[config.mk]
export PLATFORM = asap7
export DESIGN_NAME = tree_op_scheduler
export DESIGN_NICKNAME = d
export VERILOG_FILES = /design/src/rtl/tree_op_scheduler.sv
export SDC_FILE = /design/constraint.sdc
export NUM_CORES = 1
export LEC_CHECK = 0
export BUFFER_PORTS_ARGS = -buffer_cell BUFx2_ASAP7_75t_R
export CAP_MARGIN = 25
export CORE_ASPECT_RATIO = 1.5
export CORE_MARGIN = 1.5
export CORE_UTILIZATION = 28
export CORNER = BC
export CTS_BUF_LIST = BUFx8_ASAP7_75t_R
export DETAILED_ROUTE_END_ITERATION = 6
export SLEW_MARGIN = 10
export SYNTH_ARGS = -nofsm -noshare
export SYNTH_HDL_FRONTEND = slang
export SYNTH_SLANG_ARGS = --single-unit
[constraint.sdc]
# times in ps, capacitances in fF
create_clock -name i_clk -period 640 [get_ports i_clk]
set_input_delay 64 -clock i_clk [delete_from_list [all_inputs] [get_ports i_clk]]
set_output_delay 64 -clock i_clk [all_outputs]
set_load 3 [all_outputs]
[src/rtl/tree_op_scheduler.sv]
// Issue scheduler for the SRAM PIFO ring: classifies each port's task against tree
// occupancy, arbitrates round-robin per root RPU and issues at most one registered op per RPU.
module tree_op_scheduler #(
   parameter int PTW      = 16,
   parameter int MTW      = 0,
   parameter int LEVEL    = 4,
   parameter int TREE_NUM = 4,
   parameter int TREE_CAP = 30,
   parameter int GAP      = 2,
   parameter int TNB      = $clog2(TREE_NUM),
   parameter int DW       = MTW + PTW
) (
   input  logic                 i_clk,
   input  logic                 i_arst_n,
   input  logic [LEVEL-1:0]     i_task_valid,
   input  logic [LEVEL-1:0]     i_task_push,
   input  logic [LEVEL*TNB-1:0] i_task_tree_id,
   input  logic [LEVEL*DW-1:0]  i_task_data,
   output logic [LEVEL-1:0]     o_task_ready,
   input  logic [LEVEL-1:0]     i_rpu_busy,
   output logic [LEVEL-1:0]     o_rpu_push,
   output logic [LEVEL-1:0]     o_rpu_pop,
   output logic [LEVEL*TNB-1:0] o_rpu_tree_id,
   output logic [LEVEL*DW-1:0]  o_rpu_push_data,
   output logic [LEVEL-1:0]     o_drop_full,
   output logic [LEVEL-1:0]     o_pop_empty
);
   localparam int LB  = $clog2(LEVEL);
   localparam int OCW = $clog2(TREE_CAP + 1);
   localparam int CW  = 4;

   logic [OCW-1:0]      occ_reg    [TREE_NUM];
   logic [CW-1:0]       cool_reg   [TREE_NUM];
   logic [LB-1:0]       rr_ptr_reg [LEVEL];

   logic [TNB-1:0]      port_tree  [LEVEL];
   logic [LB-1:0]       port_rpu   [LEVEL];
   logic [LEVEL-1:0]    rej_full;
   logic [LEVEL-1:0]    rej_empty;
   logic [LEVEL-1:0]    eligible;
   logic [LEVEL-1:0]    port_grant;

   logic [LEVEL-1:0]    rpu_gnt;
   logic [LB-1:0]       rpu_win    [LEVEL];

   logic [TREE_NUM-1:0] tree_gnt;
   logic [TREE_NUM-1:0] tree_is_push;

   logic [LEVEL-1:0]    push_next;
   logic [LEVEL-1:0]    pop_next;
   logic [LEVEL*TNB-1:0] tid_next;
   logic [LEVEL*DW-1:0] data_next;

   logic [LEVEL-1:0]    push_reg;
   logic [LEVEL-1:0]    pop_reg;
   logic [LEVEL*TNB-1:0] tid_reg;
   logic [LEVEL*DW-1:0] data_reg;
   logic [LEVEL-1:0]    drop_reg;
   logic [LEVEL-1:0]    empty_reg;

   genvar gi;
   generate
      for (gi = 0; gi < LEVEL; gi++) begin : g_port
         logic [OCW-1:0] occ_t;
         logic           cand;
         assign port_tree[gi]  = i_task_tree_id[gi*TNB +: TNB];
         assign port_rpu[gi]   = port_tree[gi][LB-1:0];
         assign occ_t          = occ_reg[port_tree[gi]];
         assign rej_full[gi]   = i_task_valid[gi] &  i_task_push[gi] & (occ_t == OCW'(TREE_CAP));
         assign rej_empty[gi]  = i_task_valid[gi] & ~i_task_push[gi] & (occ_t == '0);
         assign cand           = i_task_valid[gi] & ~rej_full[gi] & ~rej_empty[gi];
         assign eligible[gi]   = cand & (cool_reg[port_tree[gi]] == '0) & ~i_rpu_busy[port_rpu[gi]];
         // A port can only ever be granted by its tree's root RPU.
         assign port_grant[gi] = rpu_gnt[port_rpu[gi]] & (rpu_win[port_rpu[gi]] == LB'(gi));
      end

      for (gi = 0; gi < LEVEL; gi++) begin : g_rpu
         logic [LEVEL-1:0] req;
         logic             found;
         logic [LB-1:0]    win;
         logic [LB-1:0]    idx;

         always_comb begin
            req = '0;
            for (int p = 0; p < LEVEL; p++) begin
               req[p] = eligible[p] & (port_rpu[p] == LB'(gi));
            end
         end

         // First requester at or after the pointer wins; LB-bit wrap gives mod LEVEL.
         always_comb begin
            found = 1'b0;
            win   = '0;
            idx   = '0;
            for (int k = 0; k < LEVEL; k++) begin
               idx = rr_ptr_reg[gi] + LB'(k);
               if (!found && req[idx]) begin
                  found = 1'b1;
                  win   = idx;
               end
            end
         end

         assign rpu_gnt[gi]              = found;
         assign rpu_win[gi]              = win;
         assign push_next[gi]            = found &  i_task_push[win];
         assign pop_next[gi]             = found & ~i_task_push[win];
         assign tid_next[gi*TNB +: TNB]  = found ? port_tree[win] : '0;
         assign data_next[gi*DW +: DW]   = (found & i_task_push[win]) ? i_task_data[win*DW +: DW] : '1;
      end

      for (gi = 0; gi < TREE_NUM; gi++) begin : g_tree
         localparam int R = gi % LEVEL;
         assign tree_gnt[gi]     = rpu_gnt[R] & (port_tree[rpu_win[R]] == TNB'(gi));
         assign tree_is_push[gi] = i_task_push[rpu_win[R]];
      end
   endgenerate

   assign o_task_ready = rej_full | rej_empty | port_grant;

   always_ff @(posedge i_clk or negedge i_arst_n) begin
      if (!i_arst_n) begin
         for (int t = 0; t < TREE_NUM; t++) begin
            occ_reg[t]  <= '0;
            cool_reg[t] <= '0;
         end
         for (int r = 0; r < LEVEL; r++) begin
            rr_ptr_reg[r] <= '0;
         end
      end else begin
         for (int t = 0; t < TREE_NUM; t++) begin
            if (tree_gnt[t]) begin
               occ_reg[t]  <= tree_is_push[t] ? occ_reg[t] + OCW'(1) : occ_reg[t] - OCW'(1);
               cool_reg[t] <= CW'(GAP);
            end else if (cool_reg[t] != '0) begin
               cool_reg[t] <= cool_reg[t] - CW'(1);
            end
         end
         for (int r = 0; r < LEVEL; r++) begin
            if (rpu_gnt[r]) begin
               rr_ptr_reg[r] <= rpu_win[r] + LB'(1);
            end
         end
      end
   end

   always_ff @(posedge i_clk or negedge i_arst_n) begin
      if (!i_arst_n) begin
         push_reg  <= '0;
         pop_reg   <= '0;
         tid_reg   <= '0;
         data_reg  <= '1;
         drop_reg  <= '0;
         empty_reg <= '0;
      end else begin
         push_reg  <= push_next;
         pop_reg   <= pop_next;
         tid_reg   <= tid_next;
         data_reg  <= data_next;
         drop_reg  <= rej_full;
         empty_reg <= rej_empty;
      end
   end

   assign o_rpu_push      = push_reg;
   assign o_rpu_pop       = pop_reg;
   assign o_rpu_tree_id   = tid_reg;
   assign o_rpu_push_data = data_reg;
   assign o_drop_full     = drop_reg;
   assign o_pop_empty     = empty_reg;

endmodule
# ---- Yosys cells after proc, flatten, opt, wreduce, memory -nomap -nowiden
# Index checks and enable logic that the tools add are counted.
dict set report op_classes {
  mux 156
  eq_ne 22
  add_sub_neg 28
  n_bitwise 94
  shifts 4
  magnitude_cmp 32
  reduce_logical 46
}
# cell count
set op_table {}
lappend op_table {{variable part select 64 x 7 -> 16 bit} 4}
lappend op_table {{less-than comparator 2 x 3 -> 1 bit, second input constant} 24}
lappend op_table {{two-way mux 2 bit} 36}
lappend op_table {{bitwise AND 1 bit} 64}
lappend op_table {{two-way mux 16 bit} 4}
lappend op_table {{two-way mux 4 bit} 16}
lappend op_table {{two-way mux 5 bit} 12}
lappend op_table {{binary-select mux 1 bit (select 2 bit)} 28}
lappend op_table {{two-way mux 1 bit} 44}
lappend op_table {{binary-select mux 5 bit (select 2 bit)} 4}
lappend op_table {{binary-select mux 2 bit (select 2 bit)} 8}
lappend op_table {{binary-select mux 4 bit (select 2 bit)} 4}
lappend op_table {{equality test 2 bit, second input constant} 12}
lappend op_table {{>= comparator 3 bit, second input constant} 8}
lappend op_table {{NOT 2 -> 3 bit} 8}
lappend op_table {{adder 5 x 1 -> 5 bit, second input constant} 4}
lappend op_table {{equality test 5 bit, second input constant} 4}
lappend op_table {{zero test 5 bit} 4}
lappend op_table {{NOT 1 bit} 20}
lappend op_table {{subtractor 5 x 1 -> 5 bit, second input constant} 4}
lappend op_table {{adder 2 x 1 -> 2 bit, second input constant} 8}
lappend op_table {{adder 2 bit, second input constant} 8}
lappend op_table {{zero test 4 bit} 4}
lappend op_table {{nonzero test 4 bit} 4}
lappend op_table {{other kinds (7)} 46}
dict set report totals {
  out_inout_bits 92
  reg_bits 132
  elab_cells 400
}

# ---- Longest topological paths before layout
# Gate-level depths: netlist of run 1.
dict set report logic_depth {
  word_depth 31
  depth_mapped 23
  depth_no_buf 19
}

# ---- Least setup slack after synthesis of run 1
# No wires, ideal clock.
dict set report synth_timing {
  path_type {in2reg}
  startpoint {input i_task_tree_id[4]}
  endpoint {register occ_reg[13] in the netlist's numbering}
  slack_ps 146.8
  required_ps 625.3
  t_arrival_ps 478.5
  setup_ps 14.7
  path_buffers 4
  cell_stages 23
  cell_sequence {BUFx6f -> BUFx12f -> NAND2x1 -> OA211x2 -> OR4x1 -> OR5x1 -> BUFx3 -> AND5x1 -> AO21x1 -> OR3x2 -> NOR2x2 -> INVx3 -> AND4x1 -> BUFx6f -> OA211x2 -> NOR2x2 -> INVx4 -> FAx1 -> FAx1 -> INVx1 -> OA211x2 -> AO21x1 -> XNOR2x2}
}
dict set report synth_between {
  elab_chain_len 30
  elab_cells_between_ends 54
  classes_between {3 x eq/ne; 30 x mux; 13 x bitwise; 8 x reduce/logical}
}
# item line_no
set synth_lines {}
lappend synth_lines {{from (decl)} 17} ;# input logic [LEVEL*TNB-1:0] i_task_tree_id,
lappend synth_lines {{NOT 2 -> 3 bit (implied by the code)} {68, 72}}
lappend synth_lines {{binary-select mux 5 bit (select 2 bit)} 68} ;# assign occ_t = occ_reg[port_tree[gi]];
lappend synth_lines {{two-way mux 5 bit (implied by the code) (2 in a row)} 68}
lappend synth_lines {{equality test 5 bit} 69} ;# assign rej_full[gi] = i_task_valid[gi] & i_task_push[gi] & (occ_t == OCW'(TREE_CAP));
lappend synth_lines {{bitwise AND 1 bit} 69}
lappend synth_lines {{NOT 1 bit} 71} ;# assign cand = i_task_valid[gi] & ~rej_full[gi] & ~rej_empty[gi];
lappend synth_lines {{bitwise AND 1 bit (2 in a row)} 71}
lappend synth_lines {{bitwise AND 1 bit (2 in a row)} 72} ;# assign eligible[gi] = cand & (cool_reg[port_tree[gi]] == '0) & ~i_rpu_busy[port_rpu[gi]];
lappend synth_lines {{(+10 left out)} n/a}
lappend synth_lines {{zero test 1 bit} 97} ;# if (!found && req[idx]) begin
lappend synth_lines {{logical AND 1 bit} 97}
lappend synth_lines {{two-way mux 2 bit} 97}
lappend synth_lines {{NOT 2 -> 3 bit (implied by the code)} 114} ;# assign tree_gnt[gi] = rpu_gnt[R] & (port_tree[rpu_win[R]] == TNB'(gi));
lappend synth_lines {{binary-select mux 2 bit (select 2 bit)} 114}
lappend synth_lines {{two-way mux 2 bit (implied by the code) (2 in a row)} 114}
lappend synth_lines {{equality test 2 x 1 -> 1 bit} 114}
lappend synth_lines {{bitwise AND 1 bit} 114}
lappend synth_lines {{to (signal, indexed assignment)} 133} ;# occ_reg[t] <= tree_is_push[t] ? occ_reg[t] + OCW'(1) : occ_reg[t] - OCW'(1);
lappend synth_lines {{to (decl)} 32} ;# logic [OCW-1:0] occ_reg [TREE_NUM];
# Parallel ways exist; a longest one is shown, timed or not. The select of a mux whose other input is x is not followed.
# A chain may end at the register's enable or synchronous reset.

# ---- Worst setup path in the final report of run 1
dict set report layout_timing {
  startpoint {input i_task_tree_id[5]}
  endpoint {output o_task_ready[0]}
}
dict set report layout_between {
  elab_chain_len 30
  elab_cells_between_ends 125
  classes_between {4 x eq/ne; 77 x mux; 16 x bitwise; 28 x reduce/logical}
}
# item line_no
set layout_lines {}
lappend layout_lines {{NOT 2 -> 3 bit (implied by the code)} {68, 72}}
lappend layout_lines {{binary-select mux 5 bit (select 2 bit)} 68}
lappend layout_lines {{two-way mux 5 bit (implied by the code) (2 in a row)} 68}
lappend layout_lines {{equality test 5 bit} 69}
lappend layout_lines {{bitwise AND 1 bit} 69}
lappend layout_lines {{NOT 1 bit} 71}
lappend layout_lines {{bitwise AND 1 bit (2 in a row)} 71}
lappend layout_lines {{bitwise AND 1 bit (2 in a row)} 72}
lappend layout_lines {{(+10 left out)} n/a}
lappend layout_lines {{zero test 1 bit} 97}
lappend layout_lines {{logical AND 1 bit} 97}
lappend layout_lines {{two-way mux 2 bit} 97}
lappend layout_lines {{binary-select mux 2 bit (select 2 bit)} 74} ;# assign port_grant[gi] = rpu_gnt[port_rpu[gi]] & (rpu_win[port_rpu[gi]] == LB'(gi));
lappend layout_lines {{two-way mux 2 bit (implied by the code) (2 in a row)} 74}
lappend layout_lines {{zero test 2 bit} 74}
lappend layout_lines {{bitwise AND 1 bit (*)} 74}
lappend layout_lines {{OR 4 bit (*)} 119} ;# assign o_task_ready = rej_full | rej_empty | port_grant;
lappend layout_lines {{to (decl)} 19} ;# output logic [LEVEL-1:0] o_task_ready,
# Mark *: on every way between the ends. The rest lies on a longest branch, timed or not. The select of a mux whose other input is x is not followed.

==> results of run 1 <==
==> path summary, 6_finish.rpt <==
path,start,to,slack [ps]
worst max-delay path,i_task_tree_id[5],o_task_ready[0],72
worst min-delay path,i_arst_n,cool_reg[2]$_DFFE_PN0P_,16
worst max register to register,occ_reg[1]$_DFFE_PN0P_,occ_reg[13]$_DFFE_PN0P_,132
worst min register to register,rr_ptr_reg[1]$_DFFE_PN0P_,rr_ptr_reg[1]$_DFFE_PN0P_,43
max in group asynchronous,i_arst_n,o_rpu_push_data[32]$_DFF_PN1_,506
min in group i_clk,i_task_data[8],o_rpu_push_data[24]$_DFF_PN1_,40
==> where the power goes <==
part / leakage, nW / switching, mW / internal, mW
Sequential: 15.3 / 0.110 / 0.360
Clock: 3.49 / 0.117 / 0.152
Combinational: 81.3 / 0.415 / 0.352
==> worst max-delay path: stages <==
cell and delay (ps):
BUFx2 21, INVx1 35, OA211x2 45, OR4x1 26
OR5x1 52, AND5x1 27, AO21x1 17, OR3x2 27
NOR2x2 10, INVx3 14, AND4x1 23, BUFx3 26
NAND2x1 37, OA211x2 28, OAI22x1 9, OAI21x1 10
BUFx2 18
==> cells by family after synthesis <==
| logic type | after synthesis | share of synthesized area [%] |
|---|---|---|
| adders and majority gates | 8 | 1.05 |
| AOI/OAI and AO/OA | 341 | 28.1 |
| xor gates and xnor gates | 16 | 1.66 |
| DFF | 127 | 31.1 |
| and+or+nand+nor | 429 | 26.3 |
| buffers and inverters | 324 | 11.7 |
| other | 2 | 0.0565 |
==> area by class of cell <==
class | count | share of cell area [%]
Multi-Input combinational cell | 794 | 49.9
Sequential cell | 127 | 27.1
Timing Repair Buffer | 189 | 8.07
Inverter | 233 | 5.84
Tap cell | 212 | 3.48
Tie cell | 131 | 3.23
Clock buffer | 21 | 2.07
Clock inverter | 8 | 0.279
==> metrics by stage <==
step                      util, %  cells  power (mW)
final                        32.3   1715        1.51
after global placement       31.5   1685        1.23
after CTS                    32.3   1715        1.51
after floorplan                 -   1376        1.11
after global routing         32.3   1715        1.56
after detailed placement     31.6   1686        1.24
==> routing by layer <==
layer  part of all wire, %  vias to the layer above  GRT usage (%)
M2                      32                     7114           15.9
M4                      10                      129           2.62
M1                       -                     4586              -
M6                       0                        2              0
M3                      53                      828           18.1
M5                     4.5                        2           2.65
M7                       0                        -              0
==> placed cells by master (no fill, tap or decap), types with 4 or more instances in the layout <==
cell / netlist / routed
AND2x2: 120 / 120
AND3x1: 37 / 37
AND4x1: 29 / 29
AND5x1: 20 / 20
AO211x2: 33 / 33
AO21x1: 81 / 81
AOI211x1: 21 / 21
AOI21x1: 5 / 5
AOI221x1: 5 / 5
AOI22x1: 6 / 6
BUFx2: 72 / 172
BUFx3: 11 / 15
BUFx8: 0 / 21
DFFASRHQNx1: 127 / 127
FAx1: 8 / 8
INVx1: 225 / 226
INVx2: 6 / 11
NAND2x1: 104 / 104
NAND3x1: 12 / 12
NOR2x1: 12 / 12
OA211x2: 101 / 101
OA21x2: 28 / 28
OA31x2: 5 / 5
OAI21x1: 40 / 40
OR2x2: 8 / 8
OR3x1: 49 / 48
OR4x1: 19 / 19
OR5x1: 6 / 5
TIEHIx1: 1 / 127
TIELOx1: 1 / 4
XNOR2x2: 16 / 16
==> results.ini, run 1 <==
[clock_tree]
numCtsBuffers = 17
post_cts_hold_fix_bufs = 0
clock_latency_on_the_worst_skew_pair_ps = 50
h-tree-depth = 4
tritoncts_clock_tree = done
cts.path.max_buffers = 2
number_of_setup_buffers_added_after_cts = 0
clk_pin_slew_worst_paths_ps = 12
cts_root_buf = BUFx8
number_of_sinks_on_the_clock_net = 127
post_cts.resized_instances = 0

[floorplan]
chipHeight_um = 31.8
die_w_um = 22.2
core_area_um2 = 549
std_cell_rows = 106
floorplan.initialDensity_pct = 28.2
pin_count = 178
design.die.area_um2 = 706

[timing]
hold-worst-slack_ps = 15.8
clock-skew-final_ps = 3.87
report.final.hold_viol_count = 0
slew_headroom_pct = 36.5
tns_ps = 0
max_slew.worst_pin.slew_ps = 203
fmax_mhz = 1760
finalCritPeriodShare_pct = 88.8
rsz0062_at_grt = no
post-route-min-period_ps = 568
timing.final.ws_setup_ps = 71.8
report.final.slew_viol_count = 0
setup_viol = 0

[final_layout]
flow.area_growth_from_synthesis_pct = 14.5
largest_reg_flops = 64
antenna_cells_inserted = 0
final_net_count = 1587
design_area_um2 = 177
ratio_of_cells_with_drive_above_1_in_the_final_layout_pct = 36.8
final.fill_count = 2638
multi_input_area_um2 = 88.5
seqCellArea_um2 = 48.1

[power_and_ir_drop]
power.leakage_nw = 100
power-per-cell-area_nw_per_um2 = 8490
ir_worst_vdd_uv = 2300

[synth]
synthTopCellsByArea = DFFASRHQNx1 31%, OA211x2 7.6%, AND2x2 6.8%
synth_top_cell_by_area = DFFASRHQNx1
seq_area_frac_synth_pct = 31.1
synth_cell_type_count = 48
synth_top_area_share_pct = 31.1
synth_register_bits = 127
cells_after_synth = 1247
top_count_cell_post_synth = INVx1
top_cell_types_by_occurrence_after_synthesis = 225 x INVx1, 127 x DFFASRHQNx1, 120 x AND2x2
synth_area_um2 = 155
async_flop_share_pct = 100
synth-main-ff-cell = DFFASRHQNx1
synth.yosys.warnings = 1
postSynthAreaPerCell_um2 = 0.124

[detailed_routing]
route.antenna.remaining_nets = 0
m3_wirelength_um = 2580
vias_per_cell = 7.38
avgRoutedWirePerCell_um = 2.83
detailedRoute.firstPassIterationCount = 4
drt-initial-drc-count = 319
route.vias.total = 12700
post-route-drc-count = 0
routed_length_on_m4_um = 484
m2_length_um = 1570
finalWirelength_um = 4860

[critical_path]
worst-endpoint-required_ps = 576
endpoint_kind = output port
path_max_fanout = 34
worstSetupPathType = in -> out
r2r.worst_path.cells = 19
worst_setup_path_start_kind = primary input
worstPathArrival_ps = 504

[grt]
grt_overflow_total = 0
grt_start_max_net_pins = 65
grt_pass1_wl_um = 6930
globalRouteTotalUtil_pct = 8.14
vias_in_the_first_global_route = 11100

[placed_design]
dp_hpwl_um = 3830
placement.cell_area_um2 = 173
place_ws_ps = 69.0
globalplace.congestion = 0.594
io_buffer_count = 173

[worst_hold_path]
hp-class = in -> async

[outcome]
status = complete, no violations

[job]
max_cap_violations = 0

Power figures use the tool's default switching activity.
==> run 2, diff against run 1 <==
clock period = 603 ps   (was 640 ps; I/O delays follow)
==> run 2 against run 1 <==
Effect of this change: cell area hardly changed; sequential share of layout area hardly changed; non-clock buffer count is 2 higher; worst setup slack worse by 6.7 ps; count of clock-buffer cells in the layout is 1 lower; wire length is 3.3% higher; critical path depth is 1 lower; register-to-register slack worse by 63 ps; global-route usage is 0.25 points higher; combinational power is 7.2% higher; critical path type is now reg -> out.
==> results.ini, run 2 (same netlist as run 1, synthesis figures left out) <==
[detailed_routing]
route.vias.total = 12700  ; unchanged
m3_wirelength_um = 2700  ; +4.3%
post-route-drc-count = 0  ; unchanged
m2_length_um = 1590  ; +1.3%
avgRoutedWirePerCell_um = 2.92  ; +3.0%
route.antenna.remaining_nets = 0  ; unchanged
finalWirelength_um = 5020  ; +3.3%
routed_length_on_m4_um = 495  ; +2.3%
vias_per_cell = 7.36  ; -0.29%
drt-initial-drc-count = 318  ; -0.31%
detailedRoute.firstPassIterationCount = 4  ; unchanged

[critical_path]
worst_setup_path_start_kind = flip-flop
worst_path_most_repeated_cell = OA211x2
worstSetupPathType = reg -> out
worstPathArrival_ps = 478  ; -27 ps
path_max_fanout = 16  ; -53%
crit_start = occ_reg[6]$_DFFE_PN0P_
critical-path-top-delay-family = simple AND/OR/NAND/NOR gates
number_of_cells_on_the_critical_path = 16  ; -1
worst-endpoint-required_ps = 543  ; -33 ps
r2r.worst_path.cells = 20  ; +1
r2r-end = occ_reg[13]$_DFFE_PN0P_
critPathCapture = o_task_ready[0]
slowest_delay_ps = 65  ; +13 ps
path_cells = INVx1 -> OA211x2 -> OR4x1 -> OR5x1 -> AND5x1 -> AO21x1 -> OR3x2 -> NOR2x2 -> INVx3 -> AND4x1 -> BUFx3 -> NAND2x1 -> OA211x2 -> OAI22x1 -> OAI21x1 -> BUFx2
r2r_setup_slack_ps = 69  ; -63 ps
buf_inv_on_cp = 4  ; -1
cpMaxStageDelayCell = DFFASRHQNx1
regToRegStartpoint = occ_reg[6]$_DFFE_PN0P_
endpoint_kind = output port

[clock_tree]
post_cts.resized_instances = 0  ; unchanged
numCtsBuffers = 17  ; unchanged
number_of_setup_buffers_added_after_cts = 0  ; unchanged
number_of_sinks_on_the_clock_net = 127  ; unchanged
cts_root_buf = BUFx8
clock_latency_on_the_worst_skew_pair_ps = 51  ; about the same
tritoncts_clock_tree = done
h-tree-depth = 4  ; unchanged
post_cts_hold_fix_bufs = 0  ; unchanged
clk_pin_slew_worst_paths_ps = 13  ; about the same
cts.path.max_buffers = 2  ; unchanged

[final_layout]
final_net_count = 1589  ; +0.13%
ratio_of_cells_with_drive_above_1_in_the_final_layout_pct = 37.0  ; +0.21 points
design_area_um2 = 177  ; about the same
antenna_cells_inserted = 0  ; unchanged
final.fill_count = 2600  ; -1.4%
flow.area_growth_from_synthesis_pct = 14.6  ; about the same
largest_reg_flops = 64  ; unchanged
layout.cells.most_common = INVx1
most-common-layout-cells = 226 x INVx1, 172 x BUFx2, 127 x DFFASRHQNx1, 127 x TIEHIx1, 120 x AND2x2

[placed_design]
io_buffer_count = 173  ; unchanged
globalplace.congestion = 0.583  ; -1.8%
placement.cell_area_um2 = 173  ; about the same
dp_hpwl_um = 3940  ; +2.7%

[worst_hold_path]
hp-class = in -> async

[power_and_ir_drop]
ir_worst_vdd_uv = 2350  ; +2.4%
power-per-cell-area_nw_per_um2 = 9120  ; +7.4%
finalPower_mw = 1.62  ; +7.4%
power.leakage_nw = 100  ; about the same

[timing]
max_slew.worst_pin.slew_ps = 197  ; -6.60 ps
report.final.hold_viol_count = 0  ; unchanged
clock-skew-final_ps = 4.48  ; +0.615 ps
finalCritPeriodShare_pct = 89.2
fmax_mhz = 1860
slew_headroom_pct = 38.5  ; +2.1 points
post-route-min-period_ps = 538
setup_viol = 0  ; unchanged
tns_ps = 0  ; unchanged
rsz0062_at_grt = no
report.final.slew_viol_count = 0  ; unchanged

[floorplan]
die_w_um = 22.2  ; unchanged
pin_count = 178  ; unchanged
core_area_um2 = 549  ; unchanged
std_cell_rows = 106  ; unchanged
floorplan.initialDensity_pct = 28.2  ; unchanged
chipHeight_um = 31.8  ; unchanged
design.die.area_um2 = 706  ; unchanged

[grt]
grt_pass1_wl_um = 7110  ; +2.6%
global_route.peak_usage_layer = M3
grt_start_max_net_pins = 65  ; unchanged
globalRouteTotalUtil_pct = 8.40  ; +0.25 points
gr-usage-m3_pct = 18.9  ; +0.81 points
use_m2_pct = 15.9  ; about the same
grt_overflow_total = 0  ; unchanged
vias_in_the_first_global_route = 11400  ; +2.7%
grt_use_m4_pct = 2.75  ; +0.13 points

[job]
max_cap_violations = 0  ; unchanged

[outcome]
status = complete, no violations

## run 2: worst min path at each step
stage	cells past startpoint	endpoint	start
after floorplan	0	o_rpu_push_data[0]$_DFF_PN1_	i_arst_n
after global placement	1	cool_reg[13]$_DFFE_PN0P_	cool_reg[13]$_DFFE_PN0P_
after detailed placement	1	rr_ptr_reg[1]$_DFFE_PN0P_	rr_ptr_reg[1]$_DFFE_PN0P_
after CTS	1	rr_ptr_reg[7]$_DFFE_PN0P_	i_arst_n
after global routing	1	rr_ptr_reg[7]$_DFFE_PN0P_	i_arst_n
final	1	rr_ptr_reg[7]$_DFFE_PN0P_	i_arst_n
## run 2: cell type report
type / count / area [µm²] / share of cell area, %
clock buffer: 20 / 3.50 / 1.97
clock inverter: 12 / 0.816 / 0.460
inverter: 233 / 10.4 / 5.83
multi-input combinational: 794 / 88.5 / 49.9
sequential: 127 / 48.1 / 27.1
tap: 212 / 6.18 / 3.48
tie: 131 / 5.73 / 3.23
timing repair buffer: 191 / 14.3 / 8.03
## run 2: per-stage QoR
| step | utilization [%] | hold slack (ps) | instances | setup slack (ps) |
|---|---|---|---|---|
| 3_5_place_dp | 31.6 | 44.1 | 1688 | 37.8 |
| 3_3_place_gp | 31.6 | 43.3 | 1688 | 45.6 |
| 2_1_floorplan | - | 34.5 | 1376 | 114 |
| 5_1_grt | 32.3 | 24.9 | 1720 | 46.2 |
| 4_1_cts | 32.3 | 26.0 | 1720 | 57.7 |
| 6_report | 32.3 | 26.9 | 1720 | 65.1 |
## run 2: per-layer routing
metal / vias up / part of all wire, %
M7: - / 0
M5: 0 / 4.7
M1: 4593 / -
M2: 7086 / 32
M4: 138 / 9.9
M6: 0 / 0
M3: 844 / 54
## run 2: where the power goes
part	total, mW	switching (mW)	internal [mW]
clock	0.291	0.133	0.158
combinational	0.822	0.445	0.377
sequential	0.505	0.122	0.382
